==> config.mk <==
export PLATFORM = ihp-sg13g2
export DESIGN_NAME = tetris_cmd_arbiter
export DESIGN_NICKNAME = d
export VERILOG_FILES = /design/src/rtl/tetris_cmd_arbiter.sv
export SDC_FILE = /design/constraint.sdc
export NUM_CORES = 1
export LEC_CHECK = 0
export BUFFER_PORTS_ARGS = -buffer_cell sg13g2_buf_4
export CAP_MARGIN = 15
export CORE_MARGIN = 22
export CORE_UTILIZATION = 50
export DETAILED_ROUTE_END_ITERATION = 8
export MAX_ROUTING_LAYER = Metal4
export PLACE_DENSITY = 0.7
export SYNTH_ARGS = -nofsm -noshare
export SYNTH_HDL_FRONTEND = slang
export SYNTH_SLANG_ARGS = --single-unit
==> constraint.sdc <==
create_clock -name clk_50MHz -period 1.9 [get_ports clk_50MHz]
set_input_delay 0.38 -clock clk_50MHz [delete_from_list [all_inputs] [get_ports clk_50MHz]]
set_output_delay 0.38 -clock clk_50MHz [all_outputs]
set_load 0.03 [all_outputs]
==> src/rtl/tetris_cmd_arbiter.sv <==
// Merges button, UART and gravity requests into one valid/ack command stream for the tetris engine.
// Each source has a one-entry slot. RESTART overrides round-robin, and game_over silences everything except RESTART.
module tetris_cmd_arbiter #(
  parameter int unsigned TICK_CYCLES = 25_000_000,
  parameter int unsigned DROP_W      = 8
) (
  input  logic              clk_50MHz,
  input  logic              reset_n,
  input  logic [3:0]        btn_req,
  input  logic              uart_valid,
  input  logic [2:0]        uart_cmd,
  output logic              uart_ready,
  input  logic              engine_ready,
  input  logic              game_over,
  output logic              cmd_valid,
  output logic [2:0]        cmd,
  input  logic              cmd_ack,
  output logic [DROP_W-1:0] drop_cnt
);

  localparam int unsigned CNT_W = (TICK_CYCLES > 2) ? $clog2(TICK_CYCLES) : 1;

  localparam logic [2:0] CMD_NONE    = 3'd0;
  localparam logic [2:0] CMD_LEFT    = 3'd1;
  localparam logic [2:0] CMD_RIGHT   = 3'd2;
  localparam logic [2:0] CMD_ROTATE  = 3'd3;
  localparam logic [2:0] CMD_DOWN    = 3'd4;
  localparam logic [2:0] CMD_DROP    = 3'd5;
  localparam logic [2:0] CMD_RESTART = 3'd7;

  typedef enum logic {IDLE, ISSUE} state_t;
  typedef enum logic [1:0] {SRC_GRAV = 2'd0, SRC_BTN = 2'd1, SRC_UART = 2'd2} src_t;

  state_t            state_q, state_d;
  src_t              rr_q, rr_d;
  logic [CNT_W-1:0]  grav_cnt_q, grav_cnt_d;
  logic              grav_pend_q, grav_pend_d;
  logic              btn_full_q, btn_full_d;
  logic [2:0]        btn_code_q, btn_code_d;
  logic              uart_full_q, uart_full_d;
  logic [2:0]        uart_code_q, uart_code_d;
  logic              cmd_valid_q, cmd_valid_d;
  logic [2:0]        cmd_q, cmd_d;
  logic [DROP_W-1:0] drop_cnt_q, drop_cnt_d;

  logic       grav_elig, btn_elig, uart_elig;
  logic       gnt_any;
  src_t       gnt_src;
  logic       gnt_grav, gnt_btn, gnt_uart;
  logic [2:0] btn_load_code;
  logic       btn_extra, btn_hold, uart_hold, uart_load, grav_wrap;

  // Under game_over only a held RESTART stays eligible; everything else is being discarded.
  always_comb begin
    grav_elig = grav_pend_q && !game_over;
    btn_elig  = btn_full_q && (!game_over || btn_code_q == CMD_RESTART);
    uart_elig = uart_full_q && (!game_over || uart_code_q == CMD_RESTART);
    gnt_any   = 1'b0;
    gnt_src   = rr_q;
    if (state_q == IDLE && engine_ready) begin
      if (btn_elig && btn_code_q == CMD_RESTART) begin
        gnt_any = 1'b1; gnt_src = SRC_BTN;
      end else if (uart_elig && uart_code_q == CMD_RESTART) begin
        gnt_any = 1'b1; gnt_src = SRC_UART;
      end else begin
        case (rr_q)
          SRC_GRAV: begin
            if (grav_elig)      begin gnt_any = 1'b1; gnt_src = SRC_GRAV; end
            else if (btn_elig)  begin gnt_any = 1'b1; gnt_src = SRC_BTN;  end
            else if (uart_elig) begin gnt_any = 1'b1; gnt_src = SRC_UART; end
          end
          SRC_BTN: begin
            if (btn_elig)       begin gnt_any = 1'b1; gnt_src = SRC_BTN;  end
            else if (uart_elig) begin gnt_any = 1'b1; gnt_src = SRC_UART; end
            else if (grav_elig) begin gnt_any = 1'b1; gnt_src = SRC_GRAV; end
          end
          default: begin
            if (uart_elig)      begin gnt_any = 1'b1; gnt_src = SRC_UART; end
            else if (grav_elig) begin gnt_any = 1'b1; gnt_src = SRC_GRAV; end
            else if (btn_elig)  begin gnt_any = 1'b1; gnt_src = SRC_BTN;  end
          end
        endcase
      end
    end
  end

  assign gnt_grav = gnt_any && (gnt_src == SRC_GRAV);
  assign gnt_btn  = gnt_any && (gnt_src == SRC_BTN);
  assign gnt_uart = gnt_any && (gnt_src == SRC_UART);

  always_comb begin
    btn_load_code = CMD_NONE;
    btn_extra     = 1'b0;
    if (btn_req[0]) begin
      btn_load_code = CMD_LEFT;   btn_extra = |btn_req[3:1];
    end else if (btn_req[1]) begin
      btn_load_code = CMD_RIGHT;  btn_extra = |btn_req[3:2];
    end else if (btn_req[2]) begin
      btn_load_code = CMD_ROTATE; btn_extra = btn_req[3];
    end else if (btn_req[3]) begin
      btn_load_code = CMD_DROP;
    end
  end

  // A granted slot is free for a same-cycle load.
  assign btn_hold   = btn_full_q && !gnt_btn && !(game_over && btn_code_q != CMD_RESTART);
  assign uart_hold  = uart_full_q && !gnt_uart && !(game_over && uart_code_q != CMD_RESTART);
  assign uart_ready = !uart_full_q || gnt_uart;
  assign uart_load  = uart_valid && uart_ready && (uart_cmd != CMD_NONE) &&
                      (!game_over || uart_cmd == CMD_RESTART);
  assign grav_wrap  = (grav_cnt_q == CNT_W'(TICK_CYCLES - 1));

  always_comb begin
    state_d     = state_q;
    rr_d        = rr_q;
    cmd_valid_d = cmd_valid_q;
    cmd_d       = cmd_q;
    drop_cnt_d  = drop_cnt_q;
    grav_cnt_d  = grav_cnt_q;
    grav_pend_d = grav_pend_q;
    btn_full_d  = btn_hold;
    btn_code_d  = btn_code_q;
    uart_full_d = uart_hold;
    uart_code_d = uart_code_q;

    case (state_q)
      IDLE: if (gnt_any) begin
        state_d     = ISSUE;
        cmd_valid_d = 1'b1;
        case (gnt_src)
          SRC_GRAV: begin cmd_d = CMD_DOWN;    rr_d = SRC_BTN;  end
          SRC_BTN:  begin cmd_d = btn_code_q;  rr_d = SRC_UART; end
          default:  begin cmd_d = uart_code_q; rr_d = SRC_GRAV; end
        endcase
      end
      default: if (cmd_ack) begin
        state_d     = IDLE;
        cmd_valid_d = 1'b0;
        cmd_d       = CMD_NONE;
      end
    endcase

    if (game_over) begin
      grav_cnt_d  = '0;
      grav_pend_d = 1'b0;
    end else begin
      grav_cnt_d  = grav_wrap ? '0 : grav_cnt_q + CNT_W'(1);
      grav_pend_d = (grav_pend_q && !gnt_grav) || grav_wrap;
    end

    // Button codes never map to RESTART, so game_over discards every button load.
    if ((|btn_req) && !btn_hold) begin
      btn_full_d = !game_over;
      btn_code_d = btn_load_code;
    end
    if ((|btn_req) && (btn_hold || btn_extra) && (drop_cnt_q != '1))
      drop_cnt_d = drop_cnt_q + DROP_W'(1);

    if (uart_load) begin
      uart_full_d = 1'b1;
      uart_code_d = uart_cmd;
    end
  end

  always_ff @(posedge clk_50MHz) begin
    if (!reset_n) begin
      state_q     <= IDLE;
      rr_q        <= SRC_GRAV;
      grav_cnt_q  <= '0;
      grav_pend_q <= 1'b0;
      btn_full_q  <= 1'b0;
      btn_code_q  <= CMD_NONE;
      uart_full_q <= 1'b0;
      uart_code_q <= CMD_NONE;
      cmd_valid_q <= 1'b0;
      cmd_q       <= CMD_NONE;
      drop_cnt_q  <= '0;
    end else begin
      state_q     <= state_d;
      rr_q        <= rr_d;
      grav_cnt_q  <= grav_cnt_d;
      grav_pend_q <= grav_pend_d;
      btn_full_q  <= btn_full_d;
      btn_code_q  <= btn_code_d;
      uart_full_q <= uart_full_d;
      uart_code_q <= uart_code_d;
      cmd_valid_q <= cmd_valid_d;
      cmd_q       <= cmd_d;
      drop_cnt_q  <= drop_cnt_d;
    end
  end

  assign cmd_valid = cmd_valid_q;
  assign cmd       = cmd_q;
  assign drop_cnt  = drop_cnt_q;

endmodule

==> ihp-sg13g2_excerpts/config.mk <==
# From ihp-sg13g2/config.mk (excerpt)
# A value set with ?= is a default, which the design's own settings replace.
export DONT_USE_CELLS += \
sg13g2_lgcp_1 \
sg13g2_sighold \
sg13g2_slgcp_1 \
sg13g2_dfrbp_2
export CORE_MARGIN ?= 17.5
export PLACE_DENSITY ?= 0.65
export MIN_ROUTING_LAYER    ?= Metal2
export MAX_ROUTING_LAYER    ?= Metal5
==> ihp-sg13g2_excerpts/tech.lef <==
# From ihp-sg13g2/lef/sg13g2_tech.lef (excerpt)
LAYER Metal2
  TYPE ROUTING ;
  DIRECTION VERTICAL ;
  PITCH 0.48 ;
  WIDTH 0.20 ;
END Metal2
LAYER Metal3
  TYPE ROUTING ;
  DIRECTION HORIZONTAL ;
  PITCH 0.42 ;
  WIDTH 0.20 ;
END Metal3
LAYER Metal4
  TYPE ROUTING ;
  DIRECTION VERTICAL ;
  PITCH 0.48 ;
  WIDTH 0.20 ;
END Metal4
LAYER Metal5
  TYPE ROUTING ;
  DIRECTION HORIZONTAL ;
  PITCH 0.42 ;
  WIDTH 0.20 ;
END Metal5
# From ihp-sg13g2/lef/sg13g2_stdcell.lef (excerpt)
SITE CoreSite
  CLASS CORE ;
  SIZE 0.48 BY 3.78 ;
END CoreSite
==> ihp-sg13g2_excerpts/setRC.tcl <==
# From ihp-sg13g2/setRC.tcl (excerpt)
# kohm/um and pF/um, for estimates until the routed wires are extracted.
set_layer_rc -layer Metal2 -resistance 2.53519E-03 -capacitance 1.69121E-04
set_layer_rc -layer Metal3 -resistance 1.54329E-03 -capacitance 1.82832E-04
set_layer_rc -layer Metal4 -resistance 6.31424E-04 -capacitance 1.66454E-04
set_layer_rc -layer Metal5 -resistance 6.84051E-04 -capacitance 8.57431E-05
set_wire_rc -signal -resistance 2.07259E-03 -capacitance 1.73072E-04
set_wire_rc -clock -resistance 2.48603E-03 -capacitance 1.44812E-04
==> ihp-sg13g2_excerpts/cells.lib <==
/* Excerpt of the cell library that the flow read, with its values unchanged. It holds, for a
   selection of cell families, the type with the most total area after synthesis (run 1). It also
   covers part of the worst setup path after synthesis (run 1). Some of that path's arcs have their
   delay table, in full. Further tables are examples, with their first few index points only. Other
   cells, attributes and tables are omitted. */
/* ihp-sg13g2/lib/sg13g2_stdcell_typ_1p20V_25C.lib */
library (sg13g2_stdcell_typ_1p20V_25C) {
  delay_model : table_lookup;
  capacitive_load_unit (1,pf);
  leakage_power_unit : "1pW";
  time_unit : "1ns";
  voltage_unit : "1V";
  nom_temperature : 25;
  nom_voltage : 1.2;
  operating_conditions (sg13g2_stdcell_typ_1p20V_25C) {
    process : 1;
    temperature : 25;
    voltage : 1.2;
  }
  power_lut_template (POWER_7x7ds1) {
    variable_1 : input_transition_time;
    variable_2 : total_output_net_capacitance;
  }
  lu_table_template (TIMING_DELAY_7x7ds1) {
    variable_1 : input_net_transition;
    variable_2 : total_output_net_capacitance;
  }
  power_lut_template (passive_POWER_7x1ds1) {
    variable_1 : input_transition_time;
  }
  cell (sg13g2_a21oi_1) {
    area : 9.072;
    cell_leakage_power : 114.477;
    pin (Y) {
      direction : "output";
      function : "!((A1*A2)+B1)";
      max_capacitance : 0.3;
      timing () {
        related_pin : "A1";
        timing_sense : negative_unate;
        timing_type : combinational;
        cell_fall (TIMING_DELAY_7x7ds1) {
          index_1 ("0.0186, 0.0966, 0.174, 0.3294, 0.6408, 1.263, 2.5074");
          index_2 ("0.001, 0.0234, 0.039, 0.0648, 0.108, 0.18, 0.3");
          values ( \
            "0.0394872, 0.134277, 0.198303, 0.303911, 0.480465, 0.77393, 1.26324", \
            "0.0686326, 0.176287, 0.240891, 0.346468, 0.522885, 0.816986, 1.30587", \
            "0.0868663, 0.213236, 0.281434, 0.38842, 0.564757, 0.85844, 1.34795", \
            "0.112125, 0.271752, 0.351187, 0.467424, 0.647851, 0.941855, 1.43065", \
            "0.147382, 0.359059, 0.459309, 0.598676, 0.801644, 1.10879, 1.59943", \
            "0.194549, 0.483526, 0.615471, 0.796653, 1.04631, 1.40214, 1.92879", \
            "0.256659, 0.649864, 0.832757, 1.07519, 1.40579, 1.85542, 2.48437" \
          );
        }
      }
    }
    pin (A1) {
      direction : "input";
      capacitance : 0.00301392;
    }
    pin (A2) {
      direction : "input";
      capacitance : 0.00304949;
    }
    pin (B1) {
      direction : "input";
      capacitance : 0.00287829;
    }
  }
  cell (sg13g2_buf_4) {
    area : 14.5152;
    pin (X) {
      direction : "output";
      function : "A";
      max_capacitance : 1.2;
      timing () {
        related_pin : "A";
        timing_sense : positive_unate;
        timing_type : combinational;
        cell_fall (TIMING_DELAY_7x7ds1) {
          index_1 ("0.0186, 0.0966, 0.174, 0.3294, 0.6408, 1.263, 2.5074");
          index_2 ("0.001, 0.0936, 0.156, 0.2592, 0.432, 0.72, 1.2");
          values ( \
            "0.0624446, 0.126646, 0.162059, 0.219971, 0.3164, 0.47678, 0.744084", \
            "0.0998451, 0.165055, 0.200625, 0.258456, 0.354944, 0.515315, 0.782426", \
            "0.124525, 0.191821, 0.227359, 0.285247, 0.381483, 0.541902, 0.809068", \
            "0.159644, 0.231784, 0.267445, 0.325087, 0.421314, 0.581694, 0.848629", \
            "0.206049, 0.287523, 0.324136, 0.381138, 0.476863, 0.636349, 0.903047", \
            "0.260422, 0.356317, 0.393672, 0.451581, 0.546171, 0.704788, 0.970741", \
            "0.316414, 0.433542, 0.476436, 0.536923, 0.632485, 0.792146, 1.05667" \
          );
        }
      }
    }
    pin (A) {
      direction : "input";
      capacitance : 0.00370215;
    }
  }
  cell (sg13g2_dfrbpq_1) {
    area : 48.9888;
    cell_leakage_power : 510.516;
    pin (Q) {
      direction : "output";
      function : "IQ";
      max_capacitance : 0.3;
    }
    pin (CLK) {
      direction : "input";
      capacitance : 0.00276968;
      internal_power () {
        rise_power (passive_POWER_7x1ds1) {
          index_1 ("0.0186, 0.0966, 0.174");
          values ( \
            "0.0110468, 0.0106605, 0.0106869" \
          );
        }
      }
    }
    pin (D) {
      direction : "input";
      capacitance : 0.00141962;
    }
    pin (RESET_B) {
      direction : "input";
      capacitance : 0.00508666;
    }
    ff (IQ,IQN) {
      clear : "RESET_B'";
      clocked_on : "CLK";
      next_state : "D";
    }
  }
  cell (sg13g2_nand3_1) {
    area : 9.072;
    cell_leakage_power : 87.1848;
    pin (Y) {
      direction : "output";
      function : "!(A*B*C)";
      max_capacitance : 0.3;
      timing () {
        related_pin : "C";
        timing_sense : negative_unate;
        timing_type : combinational;
        cell_fall (TIMING_DELAY_7x7ds1) {
          index_1 ("0.0186, 0.0966, 0.174, 0.3294, 0.6408, 1.263, 2.5074");
          index_2 ("0.001, 0.0234, 0.039, 0.0648, 0.108, 0.18, 0.3");
          values ( \
            "0.0571511, 0.192513, 0.285443, 0.439264, 0.696317, 1.12471, 1.839", \
            "0.0828929, 0.223763, 0.317191, 0.471129, 0.728545, 1.15743, 1.87152", \
            "0.099889, 0.250183, 0.344842, 0.499122, 0.756678, 1.18554, 1.8998", \
            "0.123249, 0.295429, 0.395541, 0.55316, 0.811579, 1.24064, 1.95658", \
            "0.153729, 0.37037, 0.482429, 0.65214, 0.919915, 1.35218, 2.06685", \
            "0.191117, 0.4857, 0.621321, 0.817591, 1.11162, 1.56554, 2.29138", \
            "0.248953, 0.650458, 0.832689, 1.07665, 1.42319, 1.93123, 2.70611" \
          );
        }
      }
    }
    pin (A) {
      direction : "input";
      capacitance : 0.00287977;
    }
    pin (B) {
      direction : "input";
      capacitance : 0.00300949;
    }
    pin (C) {
      direction : "input";
      capacitance : 0.00297917;
    }
  }
  cell (sg13g2_nor2_1) {
    area : 7.2576;
    cell_leakage_power : 82.9235;
    pin (Y) {
      direction : "output";
      function : "!(A+B)";
      max_capacitance : 0.3;
      internal_power () {
        related_pin : "B";
        rise_power (POWER_7x7ds1) {
          index_1 ("0.0186, 0.0966");
          index_2 ("0.001, 0.0234");
          values ( \
            "0.00214703, 0.00254861", \
            "0.00206685, 0.00230515" \
          );
        }
      }
    }
    pin (A) {
      direction : "input";
      capacitance : 0.00304068;
    }
    pin (B) {
      direction : "input";
      capacitance : 0.00291906;
    }
  }
  cell (sg13g2_xor2_1) {
    area : 14.5152;
    cell_leakage_power : 184.817;
    pin (X) {
      direction : "output";
      function : "(A^B)";
      max_capacitance : 0.3;
    }
    pin (A) {
      direction : "input";
      capacitance : 0.00574527;
    }
    pin (B) {
      direction : "input";
      capacitance : 0.00513561;
    }
  }
}
# Yosys cells after proc, flatten, opt, wreduce, memory -nomap -nowiden
# Cells that the tools add are included.
# classes
bitwise_logic	2
n_mux	46
add_sub_neg	2
eq_ne	11
n_reduce_logical	47
# ops
cell	n
25-bit by 1-bit adder with 25-bit output, second input constant	1
25-bit == test, second input constant	1
2-bit 2-to-1 mux	12
1-bit 2-to-1 mux	23
1-bit logical AND	22
3-bit 2-to-1 mux	7
3-bit == test, second input constant	3
8-bit by 1-bit adder with 8-bit output, second input constant	1
1-bit logical NOT	8
8-bit inequality test, second input constant	1
2-bit one-hot mux with 2 select lines	2
1-bit logical OR	6
3-bit inequality test, second input constant	2
3-bit one-hot mux with 2 select lines	1
3-bit OR reduction	2
2-bit by 1-bit == test with 1-bit output, second input constant	2
2-bit logical NOT	2
2-bit AND reduction	2
2-bit OR reduction	2
4-bit OR reduction	1
3-bit nonzero test	1
2-bit == test, second input constant	1
2-bit inequality test, second input constant	1
1-bit inverter	2
2 further kinds	2
# totals
word_cells	119
inputBits	13
reg_bits	49

# Logic depth before layout (Yosys ltp)
# Gate-level depths: netlist (run 1).
# logic_depth
word_depth	18
mapped_depth	9
mapped_depth_nobuf	6

# Worst setup path before layout (run 1)
# No wires, ideal clock.
# synth_timing
path_type	in2reg
start	input port game_over
end	register drop_cnt_q[0], in the netlist drop_cnt[0]
setup_time_ns	0.118
slack_ns	0.414
stages	9
arrival_time_ns	1.368
path_cell_list	buf_4 > nand2b_1 > a221oi_1 > nand3_1 > buf_2 > a221oi_1 > buf_2 > a21oi_1 > mux2_1
# synth_between
elab_chain_cells	18
word_cells_on_any_way	44
cone_classes	eq/ne (1); mux (26); reduce/logical (17)
# synth_rtl
element	line_no	rtl
start, declared	14	input logic game_over,
1-bit logical NOT	55, 56, 57	
1-bit logical OR (on tied branches)	56, 57	
1-bit logical AND (on tied branches)	56, 57	
2-bit 2-to-1 mux (on tied branches)	80, 70	
2-bit 2-to-1 mux (on tied branches)	79, 69	
2-bit 2-to-1 mux (on tied branches)	78, 68	
2-bit one-hot mux with 2 select lines	66	case (rr_q)
2-bit 2-to-1 mux	63	end else if (uart_elig && uart_code_q == CMD_RESTART) begin
2-bit 2-to-1 mux	61	if (btn_elig && btn_code_q == CMD_RESTART) begin
2-bit 2-to-1 mux	60	if (state_q == IDLE && engine_ready) begin
2-bit by 1-bit == test with 1-bit output	88	assign gnt_btn = gnt_any && (gnt_src == SRC_BTN);
1-bit logical AND	88	
1-bit logical NOT	106	assign btn_hold = btn_full_q && !gnt_btn && !(game_over && btn_code_q != CMD_RESTART);
1-bit logical AND	106	
1-bit logical AND *	106	
1-bit logical OR *	156	if ((|btn_req) && (btn_hold || btn_extra) && (drop_cnt_q != '1))
1-bit logical AND * (2 in a row)	156	
end signal, assigned	189	drop_cnt_q <= drop_cnt_d;
end, declared	44	logic [DROP_W-1:0] drop_cnt_q, drop_cnt_d;
# Mark *: on every way between the ends. The rest lies on a longest branch, timed or not.
# A chain may end at the register's enable or synchronous reset.

# Final worst setup path (run 1)
# layout_timing
start	register uart_full_q
end	output port uart_ready
# layout_between
elab_chain_cells	11
word_cells_on_any_way	26
cone_classes	eq/ne (1); mux (20); reduce/logical (5)
# layout_rtl
element	line_no	rtl
start, declared	40	logic uart_full_q, uart_full_d;
start signal, assigned	185	uart_full_q <= uart_full_d;
1-bit logical AND	57	uart_elig = uart_full_q && (!game_over || uart_code_q == CMD_RESTART);
2-bit 2-to-1 mux	70	else if (uart_elig) begin gnt_any = 1'b1; gnt_src = SRC_UART; end
2-bit 2-to-1 mux	69	else if (btn_elig) begin gnt_any = 1'b1; gnt_src = SRC_BTN; end
2-bit 2-to-1 mux	68	if (grav_elig) begin gnt_any = 1'b1; gnt_src = SRC_GRAV; end
2-bit one-hot mux with 2 select lines	66	
2-bit 2-to-1 mux	63	
2-bit 2-to-1 mux	61	
2-bit 2-to-1 mux	60	
2-bit == test	89	assign gnt_uart = gnt_any && (gnt_src == SRC_UART);
1-bit logical AND	89	
1-bit logical OR *	108	assign uart_ready = !uart_full_q || gnt_uart;
end, declared	12	output logic uart_ready,
# Marks and branches as above.

# The excerpt's cells in the synthesized netlist (run 1)
# synth_cell_usage
cell	n	total_area_um2
dfrbpq_1	49	2400.5
nor2_1	48	348.4
a21oi_1	22	199.6
nand3_1	22	199.6
xor2_1	13	188.7
buf_4	1	14.5
other types (25)	182	1892.3
all cells	337	5243.5

# Slew, load and delay along the worst setup path after synthesis (run 1)
# No wires, ideal clock.
# synth_launch
path_type	in2reg
input_arrival_ns	0.3800
# synth_path_arcs
cell	pins	edge_in_out	input_slew_ns	fanout	load_cap_pF	cell_delay_ns
buf_4	A -> X	fall -> fall	0.0000	10	0.0315	0.0746
nand2b_1	A_N -> Y	fall -> fall	0.0381	1	0.0030	0.0791
a221oi_1	B2 -> Y	fall -> rise	0.0374	1	0.0031	0.1330
nand3_1	C -> Y	rise -> fall	0.1092	1	0.0026	0.0957
buf_2	A -> X	fall -> fall	0.0528	7	0.0202	0.1030
a221oi_1	A2 -> Y	fall -> rise	0.0444	1	0.0027	0.1435
buf_2	A -> X	rise -> rise	0.1042	10	0.0291	0.1397
a21oi_1	A1 -> Y	rise -> fall	0.0716	1	0.0050	0.0778
mux2_1	S -> X	fall -> rise	0.0773	1	0.0014	0.1419
# synth_path_end
arrival_time_ns	1.3684
t_required_ns	1.7819
slack_ns	0.4135

==> results by group, run 1 <==
Critical path
  • Crit path largest cell delay: roughly 0.24 ns
  • Cell family with most CP delay: simple AND/OR/NAND/NOR gates
  • Worst path slowest cell: dfrbpq_2
  • Crit end category: output port
  • Worst path bufs/invs: 2
  • Critical path class: register to output port
  • Element type at the critical path start: register
  • Worst Path Required: 1.52 ns
  • Worst Path Arrival: between 1 and 1.5 ns
  • Crit-path max FO: 8
  • Cell Chain, Critical Path: and4_2 > a221oi_1 > nand3_1 > buf_1 > nand3_1 > nand2_1 > buf_4
  • Most common cell on crit path: nand3_1

Power
  • Cell area power density: 330.8 nW/µm²
  • Worst VDD drop: 5550 µV
  • Leakage power: 262.8 nW

Timing
  • Final Skew: between 0.006 and 0.007 ns
  • Fin. Hold Viols: 0
  • Slew HR: 0.8784
  • Setup TNS: 0 ns
  • Endpoints failing setup: 0
  • Pins Over Slew Limit: 0
  • Fin crit share: 0.9157
  • Post-layout min period: 1.740 ns
  • RSZ-0062 raised after global routing: no
  • Pins over their fanout limit: 0
  • Fmax: 574.8 MHz
  • Worst slew pin tran: approximately 0.30 ns

Route
  • Via density: approximately 5.7
  • Drt first-iter violations: 170
  • Via count: ~2.5k
  • Drt wl/cell: approximately 20 µm
  • # DRC: 0
  • Total length of routed wires: around 8.7 mm
  • Routed wl Metal4: between 100 and 150 µm
  • ANT nets after route: 0
  • Metal2 wire length: 4.711 mm
  • DRT Pass-1 Iters: 4
  • Metal3 WL: 3.865 mm
  • Highest routed layer: Metal4

Clock network
  • H-tree Lvls: 3
  • Number of CTS-inserted buffers: 9
  • Worst-skew pair later-pin latency: around 0.24 ns
  • Clk pin slew, worst setup/hold paths: 0.05 ns
  • Clock Tree Root: buf_4
  • CTS Hold Bufs: 0
  • Maximum clock path buffer count: 2
  • CTS Sinks: just under 50
  • CTS tree: done

Die
  • Vert. Die Dim: 146.4 µm
  • Die area: 21,430 µm²
  • Die X: 146.4 µm
  • # rows: 26
  • CORE AREA: 10,050 µm²
  • # IOs: 26
  • Starting density of the core: 0.5218
  • Tapcells: 0

Layout
  • # nets final: between 400 and 500
  • Commonest non-fill, non-tap cell in the layout: tiehi
  • Share of layout cells above drive strength 1: 0.1016
  • Commonest cells after routing, fill and taps aside: tiehi, nor2_1, dfrbpq_1, buf_4, inv_1
  • Inserted Diodes: 0
  • FILL cells: 561
  • Area Overhead vs Synth: 17.61%
  • Util after Layout: 0.6138
  • Post-route cell area: 6167 µm²

Global route
  • Largest net degree at the start of global routing: 9
  • GRT Resource Usage Total: 0.07972
  • First-pass GRT wire length: 14.51 mm
  • Grt ovf: 0
  • Vias in the first global route: 2,512
  • Initial antenna violation count: 0

Yosys
  • Synth unique cells: 31
  • Yosys warnings: 1
  • Mapped Cells: 337
  • Seq/Total Area, Yosys: 0.4578
  • Post-synthesis area per instance: 15.56 µm²
  • Post-Syn Area: 5244 µm²
  • Synthesized flop and latch total: 49

Place
  • Dpl hpwl: roughly 6.6 mm
  • DP Area: roughly 6000 µm²
  • GP Congestion: 0.6207
  • Buffers on Ports: 25

Outcome
  • Status: finished clean

Hold path
  • HP Class: register to register

Job
  • Max Cap Violations: 0
==> worst reg2reg max path: cells and delay by family (launching register included) <==
family	cells	stage delay [ns]
DFF	1	0.25
buffers and inverters	1	0.17
xor gates and xnor gates	1	0.13
and+or+nand+nor	5	0.89
==> state kept, by name, summed over array words and instances (netlist names) <==
name and cells:
drop_cnt 8, cmd 3, cmd_valid 1, grav_cnt_q 25, uart_code_q 3, btn_code_q 3
state_q 1, grav_pend_q 1, uart_full_q 1, rr_q 2, btn_full_q 1
==> report_power, final <==
group / switching, mW / total (mW) / internal (mW)
Combinational: 0.0994 / 0.171 / 0.0717
Clock: 0.241 / 0.427 / 0.186
Sequential: 0.0189 / 1.44 / 1.42
==> synthesized netlist by cell type <==
| cell | count | share of area |
|---|---|---|
| nand2b_1 | 7 | 0.012 |
| nor2_2 | 4 | 0.0083 |
| buf_4 | 1 | 0.0028 |
| nand2_1 | 19 | 0.026 |
| nor4_2 | 2 | 0.0083 |
| a221oi_1 | 8 | 0.022 |
| xnor2_1 | 11 | 0.030 |
| tiehi | 1 | 0.0014 |
| dfrbpq_1 | 49 | 0.46 |
| nor3_1 | 9 | 0.016 |
| buf_2 | 3 | 0.0052 |
| or3_1 | 2 | 0.0048 |
| and4_1 | 6 | 0.017 |
| mux2_1 | 10 | 0.035 |
| a22oi_1 | 2 | 0.0041 |
| nor2b_1 | 5 | 0.0087 |
| or2_1 | 4 | 0.0069 |
| nand4_1 | 14 | 0.029 |
| a21oi_1 | 22 | 0.038 |
| nand3b_1 | 2 | 0.0048 |
| and3_1 | 4 | 0.0097 |
| inv_1 | 17 | 0.018 |
| o21ai_1 | 10 | 0.017 |
| xor2_1 | 13 | 0.036 |
| nor2_1 | 48 | 0.066 |
| and2_1 | 19 | 0.033 |
| nand3_1 | 22 | 0.038 |
| a21o_1 | 8 | 0.019 |
| nor4_1 | 4 | 0.0083 |
| nor2b_2 | 1 | 0.0024 |
| buf_1 | 10 | 0.014 |
==> cell families (layout without fill, tap and decap cells) <==
kind of cell / count (synthesis) / in the layout / share of synthesized area
buffers and inverters: 31 / 79 / 0.03945
flip-flops: 49 / 49 / 0.4578
AO/OA/AOI/OAI: 50 / 50 / 0.1010
other: 1 / 49 / 0.001384
AND/OR/NAND/NOR: 172 / 172 / 0.2993
XOR/XNOR: 24 / 24 / 0.06644
multiplexers: 10 / 10 / 0.03460
==> through the flow <==
stage	worst slack (ns)	instances	hold slack, ns	power [mW]
after global routing	0.04541	433	0.2905	2.115
after detailed placement	0.2143	416	0.2911	1.631
final	0.1602	433	0.3003	2.040
after CTS	0.09608	432	0.3010	2.055
after global placement	0.2259	416	0.2883	1.628
after floorplan	0.4135	385	0.2909	1.570
==> layout make-up <==
cell class	count	area (µm²)	share of cell area
repair buffers	46	517.1	0.08385
tie cells	49	355.6	0.05766
multi-input cells	256	2631	0.4266
inverters	17	92.53	0.01500
clock inverters	7	38.10	0.006178
clock buffers	9	130.6	0.02118
flip-flops and latches	49	2402	0.3895
==> repair_timing <==
item | 4_1_cts | 5_1_grt
hold endpoints to repair | 0 | 0
endpoints found under the setup margin | 0 | 1
setup buffers | 0 | 1
resized for setup | 0 | 3
==> final timing paths <==
kind,slack [ns],endpoint,startpoint,cells past startpoint
setup reg to reg,0.34,grav_cnt_q[19]$_SDFF_PP0_,grav_cnt_q[0]$_SDFF_PP0_,7
hold reg to reg,0.30,cmd[2]$_SDFFE_PN0P_,cmd[2]$_SDFFE_PN0P_,2
hold / removal,0.30,cmd[2]$_SDFFE_PN0P_,cmd[2]$_SDFFE_PN0P_,2
setup / recovery,0.16,uart_ready,uart_full_q$_SDFF_PN0_,7
==> metal layers <==
| layer | vias to the layer above | track usage |
|---|---|---|
| Metal2 | 1071 | 0.1468 |
| Metal5 | - | - |
| Metal4 | 0 | 0.0006488 |
| Metal3 | 38 | 0.08875 |
| Metal1 | 1345 | - |
No activity file was read; power rests on OpenSTA's default activity.
==> inputs of run 2 (changes only) <==
--- a/config.mk
+++ b/config.mk
@@ -7,11 +7,13 @@
 export LEC_CHECK = 0
 export BUFFER_PORTS_ARGS = -buffer_cell sg13g2_buf_4
 export CAP_MARGIN = 15
+export CORE_ASPECT_RATIO = 2
 export CORE_MARGIN = 22
 export CORE_UTILIZATION = 50
+export CTS_BUF_LIST = sg13g2_buf_16
 export DETAILED_ROUTE_END_ITERATION = 8
 export MAX_ROUTING_LAYER = Metal4
-export PLACE_DENSITY = 0.7
+export PLACE_DENSITY = 0.73
 export SYNTH_ARGS = -nofsm -noshare
 export SYNTH_HDL_FRONTEND = slang
 export SYNTH_SLANG_ARGS = --single-unit
==> constraint.sdc (replaced) <==
create_clock -name clk_50MHz -period 1.5 [get_ports clk_50MHz]
set_input_delay 0.3 -clock clk_50MHz [delete_from_list [all_inputs] [get_ports clk_50MHz]]
set_output_delay 0.3 -clock clk_50MHz [all_outputs]
set_load 0.03 [all_outputs]
==> run 2 against run 1 <==
Register-to-register slack worse by 0.27 ns. First-iteration DRC count up 2.4%. Critical endpoint unchanged. Wire length up 16%. Critical path depth unchanged. Largest cell class unchanged.
==> results by group, run 2 (synthesis gave the netlist of run 1 again) <==
Power
  • Worst VDD drop: 4605 µV
  • Leakage power: 260.2 nW
  • Cell area power density: 501.5 nW/µm²
  • Tot Pwr: ~3.4 mW

Global route
  • Largest net degree at the start of global routing: 9
  • First-pass GRT wire length: 15.97 mm
  • Initial antenna violation count: 0
  • GRT Resource Usage Total: 0.09176
  • Grt ovf: 0
  • Vias in the first global route: around 2.5k

Timing
  • Worst hold margin: 0.3063 ns
  • Post-layout min period: 1.456 ns
  • Fin worst setup slack: 0.04368 ns
  • Pins Over Slew Limit: 0
  • Fmax: 686.7 MHz
  • Slew HR: 0.8947
  • Fin. Hold Viols: 0
  • Final Skew: 0.004718 ns
  • Endpoints failing setup: 0
  • Worst slew pin tran: 0.2641 ns
  • Fin crit share: 0.9709
  • RSZ-0062 raised after global routing: yes
  • Pins over their fanout limit: 0

Route
  • Total length of routed wires: 10.06 mm
  • Metal3 WL: around 3.1 mm
  • Via count: 2,611
  • Via density: 5.701
  • Highest routed layer: Metal4
  • Metal2 wire length: 6.694 mm
  • Routed wl Metal4: 300 µm
  • ANT nets after route: 0
  • # DRC: 0
  • DRT Pass-1 Iters: 4
  • Drt first-iter violations: 174
  • Drt wl/cell: between 20 and 25 µm

Clock network
  • Worst-skew pair later-pin latency: 0.17 ns
  • Maximum clock path buffer count: 2
  • Number of CTS-inserted buffers: 9
  • CTS Hold Bufs: 0
  • CTS Sinks: 49
  • Clock Tree Root: buf_16
  • CTS tree: done
  • H-tree Lvls: 3
  • Clk pin slew, worst setup/hold paths: around 0.02 ns

Die
  • Starting density of the core: 0.5070
  • # rows: 38
  • Die X: 116.4 µm
  • CORE AREA: 10,340 µm²
  • Tapcells: 0
  • Vert. Die Dim: 188.8 µm
  • Die area: 21,980 µm²
  • # IOs: 26

Place
  • DP Area: 6118 µm²
  • Place WS: -0.01302 ns
  • Buffers on Ports: 25
  • Dpl hpwl: 8.114 mm
  • GP Congestion: 0.5975
  • Inst Count DP: 433

Hold path
  • HP Class: register to register
  • Worst Min Path Start: cmd_valid$_SDFFE_PN0P_
  • Worst hold path depth: 2

Layout
  • Area Overhead vs Synth: 28.17%
  • Commonest non-fill, non-tap cell in the layout: tiehi
  • # nets final: 466
  • Commonest cells after routing, fill and taps aside: tiehi, nor2_1, dfrbpq_1, buf_1, buf_4
  • FILL cells: 548
  • Share of layout cells above drive strength 1: 0.1376
  • Finished Layout Cells: approximately 460
  • Inserted Diodes: 0
  • Post-route cell area: just under 7000 µm²
  • Max FFs per register: 25
  • Top reg by flops: grav_cnt_q

Critical path
  • Worst Path Arrival: around 1.2 ns
  • Worst R2R Path Depth: 8
  • Reg-to-Reg Start: uart_full_q$_SDFF_PN0_
  • Crit-path max FO: 7
  • Crit end category: output port
  • Worst Path Required: 1.20 ns
  • Element type at the critical path start: register
  • Crit path launch: uart_full_q$_SDFF_PN0_
  • Critical path class: register to output port

Job
  • Max Cap Violations: 0

Outcome
  • Status: finished clean
## run 2: cell count changes in the layout (fill, tap and decap cells not counted), moves of 2 or more
cell	delta
buf_1	+13
buf_16	+9
buf_2	+9
buf_4	-8
buf_8	+2
## run 2: path summary, 6_finish.rpt
path / end / slack (ns)
max: uart_ready / 0.04
min: cmd_valid$_SDFFE_PN0P_ / 0.31
max reg2reg: uart_code_q[2]$_SDFFE_PN0P_ / 0.07
min reg2reg: cmd_valid$_SDFFE_PN0P_ / 0.31
## run 2: repair_timing
action,in CTS,in global routing
endpoints found under the setup margin,1,36
pin swaps,2,8
resized for setup,3,15
setup buffers,3,6
## run 2: per-stage QoR
stage	utilization	TNS (ns)
2_1_floorplan	-	0
3_3_place_gp	0.5916	0
3_5_place_dp	0.5916	-0.03911
4_1_cts	0.6377	0
5_1_grt	0.6498	-0.2630
6_report	0.6498	0
## run 2: layout make-up
type	count	area, µm²	area share
Multi-Input combinational cell	256	2667	0.3969
Tie cell	49	355.6	0.05292
Inverter	17	92.53	0.01377
Clock buffer	9	408.2	0.06075
Timing Repair Buffer	71	754.8	0.1123
Sequential cell	49	2404	0.3577
Clock inverter	7	38.10	0.005670
## run 2: critical path, cell delays in order, from the launching register on
cell and delay (ns):
dfrbpq_2 0.21, buf_1 0.09, nand4_1 0.11, a21oi_1 0.14
or2_1 0.11, nand3_1 0.16, nand2_2 0.08, buf_8 0.09
## run 2: power by group
part	switching [mW]	total, mW	internal, mW
registers	0.0222	1.84	1.82
logic	0.140	0.252	0.111
clock network	0.396	1.28	0.885
## run 2: layer usage
metal / up-vias / GRT usage
Metal1: 1406 / -
Metal2: 1144 / 0.2151
Metal3: 61 / 0.06828
Metal4: 0 / 0
Metal5: - / -
==> inputs of run 3 (changes only) <==
--- a/config.mk
+++ b/config.mk
@@ -5,15 +5,15 @@
 export SDC_FILE = /design/constraint.sdc
 export NUM_CORES = 1
 export LEC_CHECK = 0
-export BUFFER_PORTS_ARGS = -buffer_cell sg13g2_buf_4
 export CAP_MARGIN = 15
 export CORE_ASPECT_RATIO = 2
 export CORE_MARGIN = 22
 export CORE_UTILIZATION = 50
 export CTS_BUF_LIST = sg13g2_buf_16
 export DETAILED_ROUTE_END_ITERATION = 8
+export DONT_BUFFER_PORTS = 1
 export MAX_ROUTING_LAYER = Metal4
-export PLACE_DENSITY = 0.73
+export PLACE_DENSITY = 0.7
 export SYNTH_ARGS = -nofsm -noshare
 export SYNTH_HDL_FRONTEND = slang
 export SYNTH_SLANG_ARGS = --single-unit
==> run 3 against run 2 <==
Worst hold slack worse by 0.081 ns. Non-clock buffer count decreased by 25. Power down 0.98%. First-iteration DRC count fell by 14%. Die area stayed put. Critical endpoint is now drop_cnt[1]$_SDFFE_PN0P_. Largest power group unchanged.
==> results by group, run 3 (synthesis gave the netlist of run 1 again) <==
Critical path
  • Worst R2R Path Depth: 9
  • Worst Path Arrival: 1.47 ns
  • Worst Path Required: approximately 1.5 ns
  • Most common cell on crit path: buf_2
  • Worst path slowest cell: dfrbpq_1
  • Critical path class: register to register
  • Crit path largest cell delay: 0.18 ns
  • Element type at the critical path start: register
  • Worst path bufs/invs: 3
  • Cell family with most CP delay: buffers and inverters
  • Cell Chain, Critical Path: buf_2 > nor2b_2 > buf_1 > nor4_2 > a221oi_1 > buf_2 > nand4_1 > a21oi_1 > mux2_1
  • CP Depth: 9
  • Crit-path max FO: 8
  • Crit end category: register

Die
  • # IOs: 26
  • Tapcells: 0
  • Die area: 21,980 µm²
  • Starting density of the core: 0.5070
  • # rows: 38
  • Vert. Die Dim: 188.8 µm
  • Die X: 116.4 µm
  • CORE AREA: 10,340 µm²

Timing
  • Worst slew pin tran: 0.3251 ns
  • Pins over their fanout limit: 0
  • Final Skew: approximately 0.0045 ns
  • Pins Over Slew Limit: 0
  • Endpoints failing setup: 0
  • Fmax: between 600 and 700 MHz
  • Fin crit share: 0.9531
  • Slew HR: 0.8703
  • Setup TNS: 0 ns
  • RSZ-0062 raised after global routing: yes
  • Post-layout min period: 1.430 ns
  • Fin. Hold Viols: 0

Place
  • DP Area: 5779 µm²
  • Dpl hpwl: approximately 7.7 mm
  • Inst Count DP: between 400 and 500
  • Buffers on Ports: 0
  • GP Congestion: 0.6007

Route
  • ANT nets after route: 0
  • Drt first-iter violations: 150
  • # DRC: 0
  • Via count: 2,537
  • Via density: 5.859
  • Total length of routed wires: 10.03 mm
  • DRT Pass-1 Iters: 4
  • Drt wl/cell: around 23 µm

Clock network
  • Worst-skew pair later-pin latency: 0.16 ns
  • Number of CTS-inserted buffers: 9
  • Clock Tree Root: buf_16
  • H-tree Lvls: 3
  • CTS Sinks: 49
  • Clk pin slew, worst setup/hold paths: approximately 0.02 ns
  • CTS tree: done
  • Maximum clock path buffer count: 2

Layout
  • Finished Layout Cells: 433
  • Area Overhead vs Synth: 21.35%
  • Inserted Diodes: 0
  • # nets final: 441
  • Commonest non-fill, non-tap cell in the layout: tiehi
  • Top reg by flops: grav_cnt_q
  • Post-route cell area: about 6400 µm²
  • Commonest cells after routing, fill and taps aside: tiehi, nor2_1, dfrbpq_1, buf_1, inv_1
  • Share of layout cells above drive strength 1: 0.09931
  • Max FFs per register: 25

Global route
  • Largest net degree at the start of global routing: 15
  • First-pass GRT wire length: around 15 mm
  • Initial antenna violation count: 0
  • GRT Resource Usage Total: 0.08924
  • Vias in the first global route: ~2.3k
  • Grt ovf: 0

Hold path
  • Worst hold path depth: 1
  • HP Class: input pin to register

Power
  • Leakage power: 275.7 nW
  • Worst VDD drop: 2561 µV
  • Cell area power density: between 500 and 600 nW/µm²
  • Tot Pwr: approximately 3.3 mW

Outcome
  • Status: finished clean

Job
  • Max Cap Violations: 0
[run 3: per-layer routing]
layer	GRT usage	wire length [µm]
Metal2	0.2099	6587
Metal3	0.06522	2972
Metal4	0.0008666	473
Metal5	-	0
[run 3: where the power goes]
part,total (mW),switching [mW],internal (mW)
combinational,0.207,0.126,0.0805
clock,1.29,0.406,0.886
sequential,1.84,0.0230,1.82
total,3.34,0.555,2.78
[run 3: layout make-up]
cell class,instances,area (µm²)
timing repair buffer,46,382.8
multi-input combinational,256,2678
tie,49,355.6
clock buffer,9,408.2
fill,565,3979
clock inverter,7,38.10
inverter,17,92.53
sequential,49,2408
[run 3: final timing paths]
check	from	to	slack, ns
max	btn_full_q$_SDFF_PN0_	drop_cnt[1]$_SDFFE_PN0P_	0.07
min	btn_req[1]	btn_code_q[0]$_SDFFE_PN0P_	0.23
max reg2reg	btn_full_q$_SDFF_PN0_	drop_cnt[1]$_SDFFE_PN0P_	0.07
min reg2reg	grav_cnt_q[14]$_SDFF_PP0_	grav_cnt_q[14]$_SDFF_PP0_	0.33
[run 3: what timing repair did]
item | 4_1_cts | 5_1_grt
endpoints found under the setup margin | 1 | 15
pin swaps | 2 | 5
setup buffers | 2 | 6
resized for setup | 3 | 19
hold buffers | 0 | 0
[run 3: stage by stage]
stage	hold slack (ns)	utilization	setup WS [ns]
2_1_floorplan	0.2909	-	0.09350
3_3_place_gp	0.3179	0.5588	0.05298
3_5_place_dp	0.3190	0.5588	0.02260
4_1_cts	0.2140	0.6042	0.0007455
5_1_grt	0.2187	0.6153	-0.07230
6_report	0.2255	0.6153	0.07037
